This design was run with a modified .lib file in place of the original IHP SG13G2 PDK's. Gate delays, capacitances and power were changed (see the excerpt below), so these are not the results of the original IHP SG13G2. The PDK's .lef, .gds and wire RC files are unchanged.

$ cat src/rtl/psum_drain_ctrl.sv
// Drains per-column psum FIFOs round-robin into the ofmap BRAM.
// Ports: clk_i/rst_ni, start_i, psum_empty_i/psum_i in, psum_rd_en_o pop,
// ofmap_wr_* registered write, busy_o (RUN), done_o (one-cycle pulse).
// Optional macro PSUM_DRAIN_RELU_EN: negative words are written as zero.
module psum_drain_ctrl #(
  parameter int G_ARRAY_WIDTH      = 6,
  parameter int G_DATA_WIDTH       = 16,
  parameter int G_OUT_HEIGHT       = 24,
  parameter int G_OUT_WIDTH        = 24,
  parameter int G_ROW_STRIDE       = 6,
  parameter int G_OFMAP_ADDR_WIDTH = 10
) (
  input  logic                         clk_i,
  input  logic                         rst_ni,
  input  logic                         start_i,
  input  logic [0:G_ARRAY_WIDTH-1]     psum_empty_i,
  input  logic [0:G_ARRAY_WIDTH-1][G_DATA_WIDTH-1:0] psum_i,
  output logic [0:G_ARRAY_WIDTH-1]     psum_rd_en_o,
  output logic                         ofmap_wr_en_o,
  output logic [G_OFMAP_ADDR_WIDTH-1:0] ofmap_wr_addr_o,
  output logic [G_DATA_WIDTH-1:0]      ofmap_data_o,
  output logic                         busy_o,
  output logic                         done_o
);

  localparam int NUM_PASSES =
    (G_OUT_HEIGHT + G_ROW_STRIDE - 1) / G_ROW_STRIDE;
  localparam int KW = (G_OUT_WIDTH > 1) ? $clog2(G_OUT_WIDTH) : 1;
  localparam int NW = $clog2(NUM_PASSES + 1);
  localparam int PW = (G_ARRAY_WIDTH > 1) ? $clog2(G_ARRAY_WIDTH) : 1;

  typedef enum logic [1:0] {
    S_IDLE,
    S_RUN,
    S_DONE
  } state_e;

  state_e state_q, state_d;
  logic [KW-1:0] k_q [G_ARRAY_WIDTH];
  logic [KW-1:0] k_d [G_ARRAY_WIDTH];
  logic [NW-1:0] n_q [G_ARRAY_WIDTH];
  logic [NW-1:0] n_d [G_ARRAY_WIDTH];
  logic [PW-1:0] ptr_q, ptr_d;
  logic [0:G_ARRAY_WIDTH-1] last_q, last_d;
  logic [0:G_ARRAY_WIDTH-1] elig;
  logic [0:G_ARRAY_WIDTH-1] grant;
  logic wr_en_q, wr_en_d;
  logic [G_OFMAP_ADDR_WIDTH-1:0] addr_q, addr_d;
  logic [G_DATA_WIDTH-1:0] data_q, data_d;
  logic busy_q, busy_d;
  logic done_q, done_d;
  logic found;
  logic all_done;
  int   gidx;
  int   idx;
  int   row;
  int   lin;

  always_comb begin
    state_d  = state_q;
    k_d      = k_q;
    n_d      = n_q;
    ptr_d    = ptr_q;
    last_d   = '0;
    grant    = '0;
    wr_en_d  = 1'b0;
    addr_d   = addr_q;
    data_d   = data_q;
    found    = 1'b0;
    all_done = 1'b1;
    gidx     = 0;
    idx      = 0;
    row      = 0;
    lin      = 0;

    // A column popped last cycle is skipped so its FWFT head can refresh.
    for (int c = 0; c < G_ARRAY_WIDTH; c++) begin
      elig[c] = (state_q == S_RUN) && !psum_empty_i[c] &&
                !last_q[c] && (n_q[c] != NW'(NUM_PASSES));
    end

    for (int i = 0; i < G_ARRAY_WIDTH; i++) begin
      idx = (int'(ptr_q) + i) % G_ARRAY_WIDTH;
      if (!found && elig[idx]) begin
        found = 1'b1;
        gidx  = idx;
      end
    end

    unique case (state_q)
      S_IDLE: begin
        if (start_i) begin
          state_d = S_RUN;
          ptr_d   = '0;
          for (int c = 0; c < G_ARRAY_WIDTH; c++) begin
            k_d[c] = '0;
            n_d[c] = '0;
          end
        end
      end
      S_RUN: begin
        if (found) begin
          grant[gidx] = 1'b1;
          last_d      = grant;
          ptr_d = (gidx == G_ARRAY_WIDTH - 1) ? '0 : PW'(gidx + 1);
          row = gidx + int'(n_q[gidx]) * G_ROW_STRIDE;
          lin = row * G_OUT_WIDTH + int'(k_q[gidx]);
          // Rows past the ofmap bottom are popped to drain but discarded.
          if (row < G_OUT_HEIGHT) begin
            wr_en_d = 1'b1;
            addr_d  = G_OFMAP_ADDR_WIDTH'(lin);
`ifdef PSUM_DRAIN_RELU_EN
            data_d  = psum_i[gidx][G_DATA_WIDTH-1] ? '0 : psum_i[gidx];
`else
            data_d  = psum_i[gidx];
`endif
          end
          if (k_q[gidx] == KW'(G_OUT_WIDTH - 1)) begin
            k_d[gidx] = '0;
            n_d[gidx] = n_q[gidx] + NW'(1);
          end else begin
            k_d[gidx] = k_q[gidx] + KW'(1);
          end
        end
        for (int c = 0; c < G_ARRAY_WIDTH; c++) begin
          if (n_d[c] != NW'(NUM_PASSES)) all_done = 1'b0;
        end
        if (all_done) state_d = S_DONE;
      end
      S_DONE: state_d = S_IDLE;
      default: state_d = S_IDLE;
    endcase

    busy_d = (state_d == S_RUN);
    done_d = (state_d == S_DONE);
  end

  always_ff @(posedge clk_i or negedge rst_ni) begin
    if (!rst_ni) begin
      state_q <= S_IDLE;
      ptr_q   <= '0;
      last_q  <= '0;
      wr_en_q <= 1'b0;
      addr_q  <= '0;
      data_q  <= '0;
      busy_q  <= 1'b0;
      done_q  <= 1'b0;
      for (int c = 0; c < G_ARRAY_WIDTH; c++) begin
        k_q[c] <= '0;
        n_q[c] <= '0;
      end
    end else begin
      state_q <= state_d;
      ptr_q   <= ptr_d;
      last_q  <= last_d;
      wr_en_q <= wr_en_d;
      addr_q  <= addr_d;
      data_q  <= data_d;
      busy_q  <= busy_d;
      done_q  <= done_d;
      for (int c = 0; c < G_ARRAY_WIDTH; c++) begin
        k_q[c] <= k_d[c];
        n_q[c] <= n_d[c];
      end
    end
  end

  assign psum_rd_en_o    = grant;
  assign ofmap_wr_en_o   = wr_en_q;
  assign ofmap_wr_addr_o = addr_q;
  assign ofmap_data_o    = data_q;
  assign busy_o          = busy_q;
  assign done_o          = done_q;

endmodule
$ cat config.mk
export PLATFORM = ihp-sg13g2
export DESIGN_NAME = psum_drain_ctrl
export DESIGN_NICKNAME = d
export VERILOG_FILES = /design/src/rtl/psum_drain_ctrl.sv
export SDC_FILE = /design/constraint.sdc
export NUM_CORES = 1
export LEC_CHECK = 0
export BUFFER_PORTS_ARGS = -buffer_cell sg13g2_buf_2
export CORE_ASPECT_RATIO = 1.4
export CORE_UTILIZATION = 50
export DETAILED_ROUTE_END_ITERATION = 8
export LIB_FILES = /design/modified/sg13g2_stdcell_typ_1p20V_25C.lib
export PLACE_DENSITY = 0.73
export SLEW_MARGIN = 10
export SYNTH_ARGS = -nofsm -noshare
export SYNTH_HDL_FRONTEND = slang
export SYNTH_SLANG_ARGS = --single-unit
$ cat constraint.sdc
create_clock -name clk_i -period 2.7 [get_ports clk_i]
set_input_delay 0.27 -clock clk_i [delete_from_list [all_inputs] [get_ports clk_i]]
set_output_delay 0.27 -clock clk_i [all_outputs]
set_load 0.01 [all_outputs]
$ cat ihp-sg13g2_excerpts/config.mk
# Excerpt of ihp-sg13g2/config.mk
# A value set with ?= is a default, which the design's own settings replace.
export DONT_USE_CELLS += \
sg13g2_lgcp_1 \
sg13g2_sighold \
sg13g2_slgcp_1 \
sg13g2_dfrbp_2
export CORE_MARGIN ?= 17.5
export PLACE_DENSITY ?= 0.65
export MIN_ROUTING_LAYER    ?= Metal2
export MAX_ROUTING_LAYER    ?= Metal5
$ cat ihp-sg13g2_excerpts/tech.lef
# Excerpt of ihp-sg13g2/lef/sg13g2_tech.lef
LAYER Metal1
  TYPE ROUTING ;
  DIRECTION HORIZONTAL ;
  PITCH 0.42 ;
  WIDTH 0.16 ;
END Metal1
LAYER Metal2
  TYPE ROUTING ;
  DIRECTION VERTICAL ;
  PITCH 0.48 ;
  WIDTH 0.20 ;
END Metal2
LAYER Metal3
  TYPE ROUTING ;
  DIRECTION HORIZONTAL ;
  PITCH 0.42 ;
  WIDTH 0.20 ;
END Metal3
LAYER Metal4
  TYPE ROUTING ;
  DIRECTION VERTICAL ;
  PITCH 0.48 ;
  WIDTH 0.20 ;
END Metal4
LAYER Metal5
  TYPE ROUTING ;
  DIRECTION HORIZONTAL ;
  PITCH 0.42 ;
  WIDTH 0.20 ;
END Metal5
# Excerpt of ihp-sg13g2/lef/sg13g2_stdcell.lef
SITE CoreSite
  CLASS CORE ;
  SIZE 0.48 BY 3.78 ;
END CoreSite
$ cat ihp-sg13g2_excerpts/setRC.tcl
# Excerpt of ihp-sg13g2/setRC.tcl
# Resistance in kohm and capacitance in pF, per um of wire. Final timing uses extracted values instead.
set_layer_rc -layer Metal2 -resistance 2.53519E-03 -capacitance 1.69121E-04
set_layer_rc -layer Metal3 -resistance 1.54329E-03 -capacitance 1.82832E-04
set_layer_rc -layer Metal4 -resistance 6.31424E-04 -capacitance 1.66454E-04
set_layer_rc -layer Metal5 -resistance 6.84051E-04 -capacitance 8.57431E-05
set_wire_rc -signal -resistance 2.07259E-03 -capacitance 1.73072E-04
set_wire_rc -clock -resistance 2.48603E-03 -capacitance 1.44812E-04
$ cat ihp-sg13g2_excerpts/modified/cells.lib
/* modified .lib (not the original values) */
/* Excerpt of the modified library that the flow read. It holds, for a selection of cell families,
   the type with the most instances after synthesis of run 1. It also covers part of the worst setup
   path after synthesis of run 1. Delay tables are given for some arcs of that path, cut to the rows
   and columns near its slews and loads. Where several tables fit an arc's edges, the slowest sets
   its delay; tables that set no delay on this path are left out. The other tables are samples, cut
   to their first index points. Other cells, attributes and tables are omitted. */
/* /design/modified/sg13g2_stdcell_typ_1p20V_25C.lib (modified) */
library (sg13g2_stdcell_typ_1p20V_25C) {
  delay_model : table_lookup;
  capacitive_load_unit (1,pf);
  leakage_power_unit : "1pW";
  time_unit : "1ns";
  voltage_unit : "1V";
  input_threshold_pct_fall : 50;
  input_threshold_pct_rise : 50;
  nom_voltage : 1.2;
  output_threshold_pct_fall : 50;
  output_threshold_pct_rise : 50;
  slew_lower_threshold_pct_fall : 20;
  slew_lower_threshold_pct_rise : 20;
  slew_upper_threshold_pct_fall : 80;
  slew_upper_threshold_pct_rise : 80;
  power_lut_template (POWER_7x7ds1) {
    variable_1 : input_transition_time;
    variable_2 : total_output_net_capacitance;
  }
  lu_table_template (TIMING_DELAY_7x7ds1) {
    variable_1 : input_net_transition;
    variable_2 : total_output_net_capacitance;
  }
  power_lut_template (passive_POWER_7x1ds1) {
    variable_1 : input_transition_time;
  }
  cell (sg13g2_a21oi_1) {
    area : 9.072;
    cell_leakage_power : 185.453;
    pin (Y) {
      direction : "output";
      function : "!((A1*A2)+B1)";
    }
    pin (A1) {
      direction : "input";
      capacitance : 0.00316462;
    }
    pin (A2) {
      direction : "input";
      capacitance : 0.00320196;
    }
    pin (B1) {
      direction : "input";
      capacitance : 0.0030222;
    }
  }
  cell (sg13g2_a221oi_1) {
    area : 14.5152;
    pin (Y) {
      direction : "output";
      function : "!((A1*A2)+(B1*B2)+C1)";
      timing () {
        related_pin : "B1";
        timing_sense : negative_unate;
        timing_type : combinational;
        when : "(A1 * !A2 * B2 * !C1)";
        cell_rise (TIMING_DELAY_7x7ds1) {
          index_1 ("0.0186, 0.0966");
          index_2 ("0.001, 0.0234");
          values ( \
            "0.100207, 0.311044", \
            "0.12821, 0.342248" \
          );
        }
      }
    }
    pin (A1) {
      direction : "input";
      capacitance : 0.00311488;
    }
    pin (A2) {
      direction : "input";
      capacitance : 0.00315259;
    }
    pin (B1) {
      direction : "input";
      capacitance : 0.00307076;
    }
    pin (B2) {
      direction : "input";
      capacitance : 0.00317162;
    }
    pin (C1) {
      direction : "input";
      capacitance : 0.0029987;
    }
  }
  cell (sg13g2_and2_1) {
    area : 9.072;
    cell_leakage_power : 290.357;
    pin (X) {
      direction : "output";
      function : "(A*B)";
      timing () {
        related_pin : "B";
        timing_sense : positive_unate;
        timing_type : combinational;
        cell_rise (TIMING_DELAY_7x7ds1) {
          index_1 ("0.0966, 0.174");
          index_2 ("0.001, 0.0234");
          values ( \
            "0.0956751, 0.161129", \
            "0.115488, 0.182069" \
          );
        }
      }
    }
    pin (A) {
      direction : "input";
      capacitance : 0.00221203;
    }
    pin (B) {
      direction : "input";
      capacitance : 0.00220642;
    }
  }
  cell (sg13g2_buf_1) {
    area : 7.2576;
    cell_leakage_power : 218.428;
    pin (X) {
      direction : "output";
      function : "A";
    }
    pin (A) {
      direction : "input";
      capacitance : 0.00210495;
    }
  }
  cell (sg13g2_buf_8) {
    area : 23.5872;
    pin (X) {
      direction : "output";
      function : "A";
      timing () {
        related_pin : "A";
        timing_sense : positive_unate;
        timing_type : combinational;
        cell_fall (TIMING_DELAY_7x7ds1) {
          index_1 ("0.0186, 0.0966, 0.174");
          index_2 ("0.001, 0.1872");
          values ( \
            "0.0460198, 0.0938663", \
            "0.0731445, 0.121874", \
            "0.091204, 0.141513" \
          );
        }
      }
    }
    pin (A) {
      direction : "input";
      capacitance : 0.00796618;
    }
  }
  cell (sg13g2_dfrbpq_1) {
    area : 48.9888;
    cell_leakage_power : 1051.66;
    pin (Q) {
      direction : "output";
      function : "IQ";
      timing () {
        related_pin : "CLK";
        timing_sense : non_unate;
        timing_type : rising_edge;
        cell_rise (TIMING_DELAY_7x7ds1) {
          index_1 ("0.0186, 0.0966");
          index_2 ("0.001, 0.0234");
          values ( \
            "0.103166, 0.146227", \
            "0.127963, 0.171403" \
          );
        }
      }
    }
    pin (CLK) {
      direction : "input";
      capacitance : 0.00221574;
      internal_power () {
        rise_power (passive_POWER_7x1ds1) {
          index_1 ("0.0186, 0.0966, 0.174");
          values ( \
            "0.0082851, 0.00799537, 0.00801517" \
          );
        }
      }
    }
    pin (D) {
      direction : "input";
      capacitance : 0.0011357;
    }
    pin (RESET_B) {
      direction : "input";
      capacitance : 0.00406933;
    }
    ff (IQ,IQN) {
      clear : "RESET_B'";
      clocked_on : "CLK";
      next_state : "D";
    }
  }
  cell (sg13g2_inv_1) {
    area : 5.4432;
    cell_leakage_power : 82.5342;
    pin (Y) {
      direction : "output";
      function : "!(A)";
      timing () {
        related_pin : "A";
        timing_sense : negative_unate;
        timing_type : combinational;
        cell_rise (TIMING_DELAY_7x7ds1) {
          index_1 ("0.0186, 0.0966");
          index_2 ("0.001, 0.0234, 0.039");
          values ( \
            "0.0215929, 0.0891417, 0.134544", \
            "0.0418251, 0.133748, 0.180959" \
          );
        }
      }
    }
    pin (A) {
      direction : "input";
      capacitance : 0.00237998;
    }
  }
  cell (sg13g2_mux2_1) {
    area : 18.144;
    cell_leakage_power : 413.85;
    pin (X) {
      direction : "output";
      function : "(!S*A0)+(S*A1)";
      timing () {
        related_pin : "S";
        timing_sense : positive_unate;
        timing_type : combinational;
        when : "(!A0 * A1)";
        cell_fall (TIMING_DELAY_7x7ds1) {
          index_1 ("0.0186, 0.0966");
          index_2 ("0.001, 0.0234, 0.039");
          values ( \
            "0.0671032, 0.107944, 0.130315", \
            "0.0860064, 0.126988, 0.14959" \
          );
        }
      }
      internal_power () {
        related_pin : "S";
        rise_power (POWER_7x7ds1) {
          index_1 ("0.0186, 0.0966, 0.174");
          index_2 ("0.001, 0.0234, 0.039");
          values ( \
            "0.008986, 0.0093628, 0.00939002", \
            "0.00889558, 0.00925326, 0.00931108", \
            "0.00886469, 0.00915228, 0.00921327" \
          );
        }
      }
    }
    pin (A0) {
      direction : "input";
      capacitance : 0.00308641;
    }
    pin (A1) {
      direction : "input";
      capacitance : 0.00320192;
    }
    pin (S) {
      direction : "input";
      capacitance : 0.00560584;
    }
  }
  cell (sg13g2_nand2_1) {
    area : 7.2576;
    cell_leakage_power : 188.49;
    pin (Y) {
      direction : "output";
      function : "!(A*B)";
    }
    pin (A) {
      direction : "input";
      capacitance : 0.00323224;
    }
    pin (B) {
      direction : "input";
      capacitance : 0.00333549;
    }
  }
  cell (sg13g2_nand4_1) {
    area : 10.8864;
    pin (Y) {
      direction : "output";
      function : "!(A*B*C*D)";
      timing () {
        related_pin : "A";
        timing_sense : negative_unate;
        timing_type : combinational;
        cell_fall (TIMING_DELAY_7x7ds1) {
          index_1 ("0.0966, 0.174");
          index_2 ("0.001, 0.0234");
          values ( \
            "0.0549673, 0.177871", \
            "0.067124, 0.199812" \
          );
        }
      }
    }
    pin (A) {
      direction : "input";
      capacitance : 0.00321555;
    }
    pin (B) {
      direction : "input";
      capacitance : 0.00337158;
    }
    pin (C) {
      direction : "input";
      capacitance : 0.00339256;
    }
    pin (D) {
      direction : "input";
      capacitance : 0.00335926;
    }
  }
  cell (sg13g2_nor2_1) {
    area : 7.2576;
    cell_leakage_power : 108.63;
    pin (Y) {
      direction : "output";
      function : "!(A+B)";
    }
    pin (A) {
      direction : "input";
      capacitance : 0.00319271;
    }
    pin (B) {
      direction : "input";
      capacitance : 0.00306501;
    }
  }
  cell (sg13g2_nor2b_1) {
    area : 9.072;
    pin (Y) {
      direction : "output";
      function : "!(A+!B_N)";
      timing () {
        related_pin : "B_N";
        timing_sense : positive_unate;
        timing_type : combinational;
        cell_rise (TIMING_DELAY_7x7ds1) {
          index_1 ("0.0966, 0.174, 0.3294");
          index_2 ("0.001, 0.0234");
          values ( \
            "0.106483, 0.239355", \
            "0.128259, 0.261313", \
            "0.159237, 0.293095" \
          );
        }
      }
    }
    pin (A) {
      direction : "input";
      capacitance : 0.00306965;
    }
    pin (B_N) {
      direction : "input";
      capacitance : 0.00237923;
    }
  }
  cell (sg13g2_o21ai_1) {
    area : 9.072;
    cell_leakage_power : 202.624;
    pin (Y) {
      direction : "output";
      function : "!((A1+A2)*B1)";
      timing () {
        related_pin : "A1";
        timing_sense : negative_unate;
        timing_type : combinational;
        cell_rise (TIMING_DELAY_7x7ds1) {
          index_1 ("0.0186, 0.0966");
          index_2 ("0.001, 0.0234");
          values ( \
            "0.0421101, 0.140885", \
            "0.0600694, 0.1613" \
          );
        }
      }
      internal_power () {
        related_pin : "B1";
        rise_power (POWER_7x7ds1) {
          index_1 ("0.0186, 0.0966");
          index_2 ("0.001, 0.0234, 0.039");
          values ( \
            "0.001519, 0.00197964, 0.0019728", \
            "0.00138144, 0.00176794, 0.00180289" \
          );
        }
      }
    }
    pin (A1) {
      direction : "input";
      capacitance : 0.00256238;
    }
    pin (A2) {
      direction : "input";
      capacitance : 0.00253886;
    }
    pin (B1) {
      direction : "input";
      capacitance : 0.00243932;
    }
  }
  cell (sg13g2_or2_1) {
    area : 9.072;
    cell_leakage_power : 148.215;
    pin (X) {
      direction : "output";
      function : "(A+B)";
    }
    pin (A) {
      direction : "input";
      capacitance : 0.00209844;
    }
    pin (B) {
      direction : "input";
      capacitance : 0.00195255;
    }
  }
  cell (sg13g2_or3_1) {
    area : 12.7008;
    pin (X) {
      direction : "output";
      function : "(A+B+C)";
      timing () {
        related_pin : "A";
        timing_sense : positive_unate;
        timing_type : combinational;
        cell_fall (TIMING_DELAY_7x7ds1) {
          index_1 ("0.0186, 0.0966");
          index_2 ("0.001, 0.0234, 0.039");
          values ( \
            "0.120998, 0.189197, 0.223662", \
            "0.145575, 0.213916, 0.248705" \
          );
        }
      }
    }
    pin (A) {
      direction : "input";
      capacitance : 0.0022051;
    }
    pin (B) {
      direction : "input";
      capacitance : 0.00214849;
    }
    pin (C) {
      direction : "input";
      capacitance : 0.00204262;
    }
  }
  cell (sg13g2_xnor2_1) {
    area : 14.5152;
    cell_leakage_power : 449.912;
    pin (Y) {
      direction : "output";
      function : "!(A^B)";
      timing () {
        related_pin : "A";
        timing_sense : non_unate;
        timing_type : combinational;
        cell_rise (TIMING_DELAY_7x7ds1) {
          index_1 ("0.0186, 0.0966, 0.174");
          index_2 ("0.001, 0.0234, 0.039");
          values ( \
            "0.0446048, 0.15286, 0.226605", \
            "0.067189, 0.179238, 0.253281", \
            "0.0812187, 0.202021, 0.276703" \
          );
        }
      }
    }
    pin (A) {
      direction : "input";
      capacitance : 0.0047223;
    }
    pin (B) {
      direction : "input";
      capacitance : 0.00427418;
    }
  }
}
The following results are with the modified .lib, not the original.
# The excerpt's cells in the synthesized netlist of run 1
[synth_cell_usage]
columns = ["cell_type", "count", "total_area_um2"]
rows = [
  ["o21ai_1", 99, 898.1],
  ["dfrbpq_1", 86, 4213.0],
  ["nand2_1", 84, 609.6],
  ["mux2_1", 79, 1433.4],
  ["nor2_1", 43, 312.1],
  ["buf_1", 42, 304.8],
  ["inv_1", 32, 174.2],
  ["or2_1", 20, 181.4],
  ["a21oi_1", 18, 163.3],
  ["a221oi_1", 16, 232.2],
  ["or3_1", 11, 139.7],
  ["xnor2_1", 10, 145.2],
  ["and2_1", 10, 90.7],
  ["buf_8", 7, 165.1],
  ["nand4_1", 7, 76.2],
  ["nor2b_1", 4, 36.3],
  ["other types (20)", 177, 2837.3],
  ["all cells", 745, 12012.7],
]

# Worst setup path after synthesis of run 1, arc by arc
# Ideal clock, no wire load.
[synth_launch]
path_type = "input to register"
port_arrival_ns = 0.2700
[synth_path_arcs]
columns = ["cell_type", "arc", "edge_in_out", "input_transition_ns", "load_pF", "arc_delay_ns", "t_out_ns"]
rows = [
  ["or3_1", "A->X", "fall->fall", 0.0000, 0.0033, 0.1221, 0.3921],
  ["buf_4", "A->X", "fall->fall", 0.0321, 0.0138, 0.0568, 0.4490],
  ["nor3_1", "A->Y", "fall->rise", 0.0191, 0.0113, 0.1699, 0.6188],
  ["or4_1", "B->X", "rise->rise", 0.1804, 0.0036, 0.1331, 0.7519],
  ["buf_4", "A->X", "rise->rise", 0.0295, 0.0181, 0.0662, 0.8181],
  ["a21o_1", "B1->X", "rise->rise", 0.0261, 0.0063, 0.0755, 0.8936],
  ["nor4_1", "B->Y", "rise->fall", 0.0477, 0.0022, 0.0459, 0.9396],
  ["or4_1", "A->X", "fall->fall", 0.0420, 0.0078, 0.2008, 1.1404],
  ["buf_8", "A->X", "fall->fall", 0.0524, 0.0533, 0.0713, 1.2117],
  ["buf_4", "A->X", "fall->fall", 0.0265, 0.0533, 0.0748, 1.2865],
  ["mux2_1", "S->X", "fall->fall", 0.0398, 0.0063, 0.0818, 1.3684],
  ["mux4_1", "A3->X", "fall->fall", 0.0275, 0.0133, 0.1361, 1.5045],
  ["nor2_1", "B->Y", "fall->rise", 0.0434, 0.0127, 0.1151, 1.6197],
  ["and2_1", "B->X", "rise->rise", 0.1255, 0.0081, 0.1239, 1.7436],
  ["buf_8", "A->X", "rise->rise", 0.0453, 0.0329, 0.0594, 1.8030],
  ["nand2_2", "B->Y", "rise->fall", 0.0226, 0.0138, 0.0414, 1.8444],
  ["a221oi_1", "B1->Y", "fall->rise", 0.0473, 0.0032, 0.1318, 1.9762],
  ["nand4_1", "A->Y", "rise->fall", 0.1163, 0.0056, 0.0839, 2.0601],
  ["nor4_2", "D->Y", "fall->rise", 0.0736, 0.0056, 0.1082, 2.1683],
  ["nor2b_1", "B_N->Y", "rise->rise", 0.1146, 0.0011, 0.1123, 2.2806],
]
[synth_path_end]
t_arrival_ns = 2.2806
required_time_ns = 2.6206
path_slack_ns = 0.3400

The following results are with the modified .lib, not the original.
==> results.ini, run 1 <==
[timing]
clock_skew_ns=0.00378
clock.fmax_mhz=388
drv_fanout=1
period_minus_slack_ns=2.58
slew_headroom=0.860
finalMaxSlewViolations=0
worst_pin_slew_ns=0.350
setup_viol=0
setup_tns_ns=0
period_share=0.955
setup_ws_ns=0.122
hold_viol=0

[critical_path]
crit_start=done_o
worstSetupPathType=reg2reg
cp.arrival_ns=2.69
rr_startpoint=done_o
worst_r2r_path_depth=19
end_kind=register
crit_path_max_fanout=8
start_kind=register
cp_slowest_cell=or4_2
crit_chain=nand2b_2, or3_1, nor3_1, or4_1, a21o_1, nor4_1, or4_2, buf_2, buf_8, mux2_1, mux4_1, buf_4, nand2_1, xnor2_1, or3_1, o21ai_1, nand4_1, nor4_2, nor2b_1
required_ns=2.81
r2r_end=done_o
path_delay_family=simple AND/OR/NAND/NOR gates
slowest_delay_ns=0.26
crit_buf_inv=3
crit_top_cell=or3_1
reg2reg_slack_ns=0.12

[status]
violations=fanout limit
outcome=finished, violations left

[grt]
grt_start_max_net_pins=17
grt_pass1_wl_um=45100
antenna_found_initial=0
first_global_vias=6222
grt.overflow.total=0
track_usage=0.110

[detailed_routing]
num_vias=6594
routed_wl_um=29600
metal4_wirelength_um=2140
vias_per_cell=6.97
drc=0
wl_metal3_um=11900
ant_nets=0
metal2_length_um=15500
dr.first_iter.drc_count=580
drt-pass1-iter-count=5
wire_per_inst_um=31.3

[cells_and_area]
nets=1043
diodes=0
syn_to_final_growth_pct=18.6
drive_above_1_share=0.227

[cts]
clk-insertion-delay-late_ns=0.20
cts_max_path_buffers=2
cts_tree=built
cts_buffers=17
cts_hold_buffers=0
cts.clk_slew.worst_paths_ns=0.02
root_buffer=buf_8
clock_sinks=86
ctsHtreeMaxLevel=4

[yosys]
syn-num-nets=850
yosys_warnings=1
synthesis.instances=745
ys_seq_elements=86
ys_seq_area_frac=0.351
synthesis.area_um2=12000
ys_top_cells_by_area=dfrbpq_1 (35%), mux2_1 (12%), mux4_1 (9.2%), o21ai_1 (7.5%), nand2_1 (5.1%)
ys_types=36
syn_area_per_cell_um2=16.1
synth_top_area_cell=dfrbpq_1
yosysTopAreaCellShare=0.351

[placed_design]
dpl.hpwl_um=24100
port_buffers=139
post-place-ws_ns=0.0101
place.gp.congestion=0.693

[die]
die_y_um=218
pin_count=140
fp.dieW_um=166
start_util=0.507
fp.dieArea_um2=36300
core_um2=23700
nWellTaps=0
num_rows=48

[min_path]
min_from=k_q[24]
hold_path_end=k_q[24]
hp-class=reg2reg
whs_path_depth=2

[run]
maxCapViolCount=0

metrics by stage:
stage | utilization | std cells | hold WS [ns] | cell area (um^2)
CTS | 0.594 | 934 | 0.177 | 14100
global route | 0.601 | 946 | 0.185 | 14200
floorplan | - | 745 | 0.164 | 12000
finish | 0.601 | 946 | 0.174 | 14200
global placement | 0.560 | 907 | 0.171 | 13300
detailed placement | 0.560 | 907 | 0.174 | 13300
how the worst max path moves through the flow:
stage                        end  cells past startpoint
after global placement    done_o                     18
final                     done_o                     19
after floorplan           done_o                     20
after global routing      done_o                     18
after detailed placement  done_o                     18
after CTS                 done_o                     18
routing by layer:
| metal | global-route usage | part of all wire | vias to the layer above |
|---|---|---|---|
| Metal1 | - | - | 3161 |
| Metal5 | 0 | 0 | - |
| Metal4 | 0.00390 | 0.072 | 0 |
| Metal3 | 0.152 | 0.40 | 330 |
| Metal2 | 0.302 | 0.52 | 3103 |
timing repair:
action,4_1_cts,5_1_grt
endpoints found under the setup margin,0,11
resized for setup,0,17
setup buffers,0,12
state kept, by name (all words and copies together), names as in the netlist:
name             cells
ofmap_data_o        16
ofmap_wr_en_o        1
n_q                 18
ofmap_wr_addr_o     10
k_q                 30
ptr_q                3
last_q               6
busy_o               1
done_o               1
synthesized netlist by cell type, drive strengths merged:
cell     n
nor2b    4
xor2     4
inv     32
a221oi  16
nor3    35
a21o     9
dfrbpq  86
xnor2   10
nor2    46
nand4    7
and3     3
buf     75
o21ai   99
or2     20
nand2   88
a22oi   11
and2    10
nand2b   9
mux4    29
nand3   13
and4     8
or3     11
a21oi   19
mux2    79
or4      3
nor4    18
nand3b   1
cells in the final DEF, fill, tap and decap left out, types with 24 or more instances in the layout:
cell type  count
nor2_1        41
nor3_1        24
mux2_1        79
buf_2        157
mux4_1        29
buf_1         88
o21ai_1       99
inv_1         41
nand2_1       84
dfrbpq_1      86
logic make-up after synthesis:
family | after synthesis | synth area share
buffers and inverters | 107 | 0.0782
flip-flops | 86 | 0.351
multiplexers | 108 | 0.211
XOR/XNOR | 14 | 0.0169
AO/OA/AOI/OAI | 154 | 0.128
AND/OR/NAND/NOR | 276 | 0.214
cell type report:
| class | count | area (um^2) |
|---|---|---|
| inverter | 32 | 176 |
| multi-input combinational | 552 | 6910 |
| sequential | 86 | 4210 |
| clock buffer | 17 | 749 |
| timing repair buffer | 249 | 2140 |
| fill | 1231 | 9450 |
| clock inverter | 10 | 54.4 |
worst reg2reg max path, stage delays in order, from the launching register on:
cell,delay (ns)
dfrbpq_1,0.14
nand2b_2,0.10
or3_1,0.19
nor3_1,0.19
or4_1,0.17
a21o_1,0.12
nor4_1,0.06
or4_2,0.26
buf_2,0.09
buf_8,0.06
mux2_1,0.11
mux4_1,0.15
buf_4,0.09
nand2_1,0.07
xnor2_1,0.15
or3_1,0.15
o21ai_1,0.03
nand4_1,0.11
nor4_2,0.12
nor2b_1,0.13
Power of run 1 is not shown: default switching activity piles up to over one toggle a cycle in this logic, so the estimate is an artifact.
==> inputs of run 2 (changes only) <==
--- a/config.mk
+++ b/config.mk
@@ -7,10 +7,9 @@
 export LEC_CHECK = 0
 export BUFFER_PORTS_ARGS = -buffer_cell sg13g2_buf_2
 export CORE_ASPECT_RATIO = 1.4
-export CORE_UTILIZATION = 50
+export CORE_UTILIZATION = 40
 export DETAILED_ROUTE_END_ITERATION = 8
 export LIB_FILES = /design/modified/sg13g2_stdcell_typ_1p20V_25C.lib
-export PLACE_DENSITY = 0.73
 export SLEW_MARGIN = 10
 export SYNTH_ARGS = -nofsm -noshare
 export SYNTH_HDL_FRONTEND = slang
The following results are with the modified .lib, not the original.
==> run 2 against run 1 <==
The flow still finishes with violations (fanout limit). Highest routed layer is now Metal5. Design area increased by 2.5%. Core utilization decreased by 10 points. Clock-buffer cell count unchanged.
==> results.ini, run 2 (same netlist as run 1, synthesis figures left out) <==
[cells_and_area]
nets=1084  ; was 1043
largest_register_ffs=30  ; unchanged
regMostFlops=k_q  ; unchanged
diodes=0  ; unchanged
syn_to_final_growth_pct=21.5  ; was 18.6%
final_common_cell=buf_2  ; unchanged
final_cell_mix=buf_2 (155), buf_1 (129), o21ai_1 (99), dfrbpq_1 (85), nand2_1 (82)  ; was buf_2 (157), o21ai_1 (99), buf_1 (88), dfrbpq_1 (86), nand2_1 (84)
fillers=1684  ; was 1231
drive_above_1_share=0.228  ; was 0.227

[detailed_routing]
routed_wl_um=30800  ; was 29600 um
wire_per_inst_um=31.2  ; was 31.3 um
wl_metal3_um=14000  ; was 11900 um
num_vias=6719  ; was 6594
drc=0  ; unchanged
metal4_wirelength_um=1790  ; was 2140 um
top_layer=Metal5  ; was Metal4
ant_nets=0  ; unchanged
vias_per_cell=6.81  ; was 6.97
metal2_length_um=15000  ; was 15500 um
drt-pass1-iter-count=5  ; unchanged
dr.first_iter.drc_count=539  ; was 580

[critical_path]
r2r_end=done_o  ; unchanged
cp_slowest_cell=or4_1  ; was or4_2
end_kind=register  ; unchanged
worst_r2r_path_depth=20  ; was 19
crit_path_max_fanout=8  ; unchanged
endpoint=done_o  ; unchanged
start_kind=register  ; unchanged
cp.arrival_ns=2.70  ; was 2.69 ns
worstSetupPathType=reg2reg  ; unchanged
reg2reg_slack_ns=0.12  ; about the same
slowest_delay_ns=0.23  ; was 0.26 ns
required_ns=2.82  ; was 2.81 ns
crit_chain=inv_1, and3_2, nor3_2, or4_1, buf_2, a21o_1, nor4_2, or4_1, buf_2, buf_4, buf_8, mux2_1, mux4_1, nor2_2, buf_1, nand3_1, a221oi_1, nand4_1, nor4_2, nor2b_1  ; was nand2b_2, or3_1, nor3_1, or4_1, a21o_1, nor4_1, or4_2, buf_2, buf_8, mux2_1, mux4_1, buf_4, nand2_1, xnor2_1, or3_1, o21ai_1, nand4_1, nor4_2, nor2b_1
rr_startpoint=n_q[9]  ; was done_o
crit_start=n_q[9]  ; was done_o

[timing]
setup_tns_ns=0  ; unchanged
drv_fanout=1  ; unchanged
setup_viol=0  ; unchanged
worst_pin_slew_ns=0.351  ; was 0.350 ns
period_minus_slack_ns=2.58  ; about the same
clock_skew_ns=0.00918  ; was 0.00378 ns
period_share=0.956  ; was 0.955
slew_headroom=0.860  ; about the same
hold_viol=0  ; unchanged
hold-worst-slack_ns=0.177  ; was 0.174 ns
finalMaxSlewViolations=0  ; unchanged
clock.fmax_mhz=387  ; was 388 MHz

[min_path]
hp-class=reg2reg  ; unchanged
whs_path_depth=2  ; unchanged

[status]
violations=fanout limit  ; unchanged
outcome=finished, violations left  ; unchanged

[cts]
cts.clk_slew.worst_paths_ns=0.02  ; about the same
cts_max_path_buffers=2  ; unchanged
root_buffer=buf_8  ; unchanged
cts_hold_buffers=0  ; unchanged
ctsHtreeMaxLevel=4  ; unchanged
clk-insertion-delay-late_ns=0.20  ; about the same
clock_sinks=86  ; unchanged
cts_tree=built  ; unchanged
cts_buffers=17  ; unchanged

[die]
pin_count=140  ; unchanged
die_y_um=240  ; was 218 um
core_um2=29200  ; was 23700 um^2
num_rows=53  ; was 48
fp.dieW_um=181  ; was 166 um
fp.dieArea_um2=43600  ; was 36300 um^2
nWellTaps=0  ; unchanged
start_util=0.411  ; was 0.507

[grt]
grt_pass1_wl_um=46400  ; was 45100 um
grt_start_max_net_pins=17  ; unchanged
antenna_found_initial=0  ; unchanged
track_usage=0.0936  ; was 0.110
grt.overflow.total=0  ; unchanged
first_global_vias=6479  ; was 6222

[run]
maxCapViolCount=0  ; unchanged

[placed_design]
place.gp.congestion=0.668  ; was 0.693
port_buffers=139  ; unchanged
dpl.hpwl_um=24900  ; was 24100 um

-- run 2: cell types whose count changed in the layout (fill, tap and decap cells not counted), moves of 2 or more --
cell | previous run | this run
buf_1 | 88 | 129
nand2_1 | 84 | 82
nor3_2 | 11 | 14
buf_4 | 2 | 4
and4_2 | 1 | 3
buf_2 | 157 | 155
nand2_2 | 4 | 6
nor3_1 | 24 | 21
and4_1 | 7 | 5
-- run 2: worst min path at each step --
stage / startpoint / endpoint / slack [ns]
2_1_floorplan: k_q[24] / k_q[24] / 0.16
3_3_place_gp: k_q[26] / k_q[26] / 0.17
3_5_place_dp: k_q[20] / k_q[20] / 0.17
4_1_cts: k_q[24] / k_q[24] / 0.18
5_1_grt: rst_ni / ofmap_wr_addr_o[0] / 0.19
6_report: k_q[24] / k_q[24] / 0.18
-- run 2: metrics by stage --
step                      instance area [um^2]  std cells  utilization  setup WS, ns
after global routing                     14600        987        0.499       -0.0384
after detailed placement                 13400        927        0.459        0.0429
final                                    14600        987        0.499         0.119
after floorplan                          12000        745            -         0.340
after global placement                   13400        927        0.459        0.0653
after CTS                                14200        954        0.487        0.0822
-- run 2: what timing repair did --
action,4_1_cts,5_1_grt
resized for setup,0,25
endpoints found under the setup margin,0,7
setup buffers,0,34
-- run 2: area by class of cell --
class | count | area [um^2] | area share
Clock buffer | 17 | 749 | 0.0513
Clock inverter | 10 | 54.4 | 0.00373
Inverter | 32 | 176 | 0.0121
Multi-Input combinational cell | 552 | 6950 | 0.476
Sequential cell | 86 | 4210 | 0.289
Timing Repair Buffer | 290 | 2450 | 0.168
-- run 2: routing by layer --
layer,track usage,vias up
Metal5,0,-
Metal3,0.148,270
Metal4,0.00474,6
Metal1,-,3245
Metal2,0.232,3198
-- run 2: critical path: cells and delay by family (launching register included) --
| family | cells | cell delay (ns) |
|---|---|---|
| compound gates | 2 | 0.32 |
| mux | 2 | 0.25 |
| buf+inv | 6 | 0.47 |
| flops | 1 | 0.11 |
| simple gates | 10 | 1.36 |
Power of run 2 is left out for the same reason.
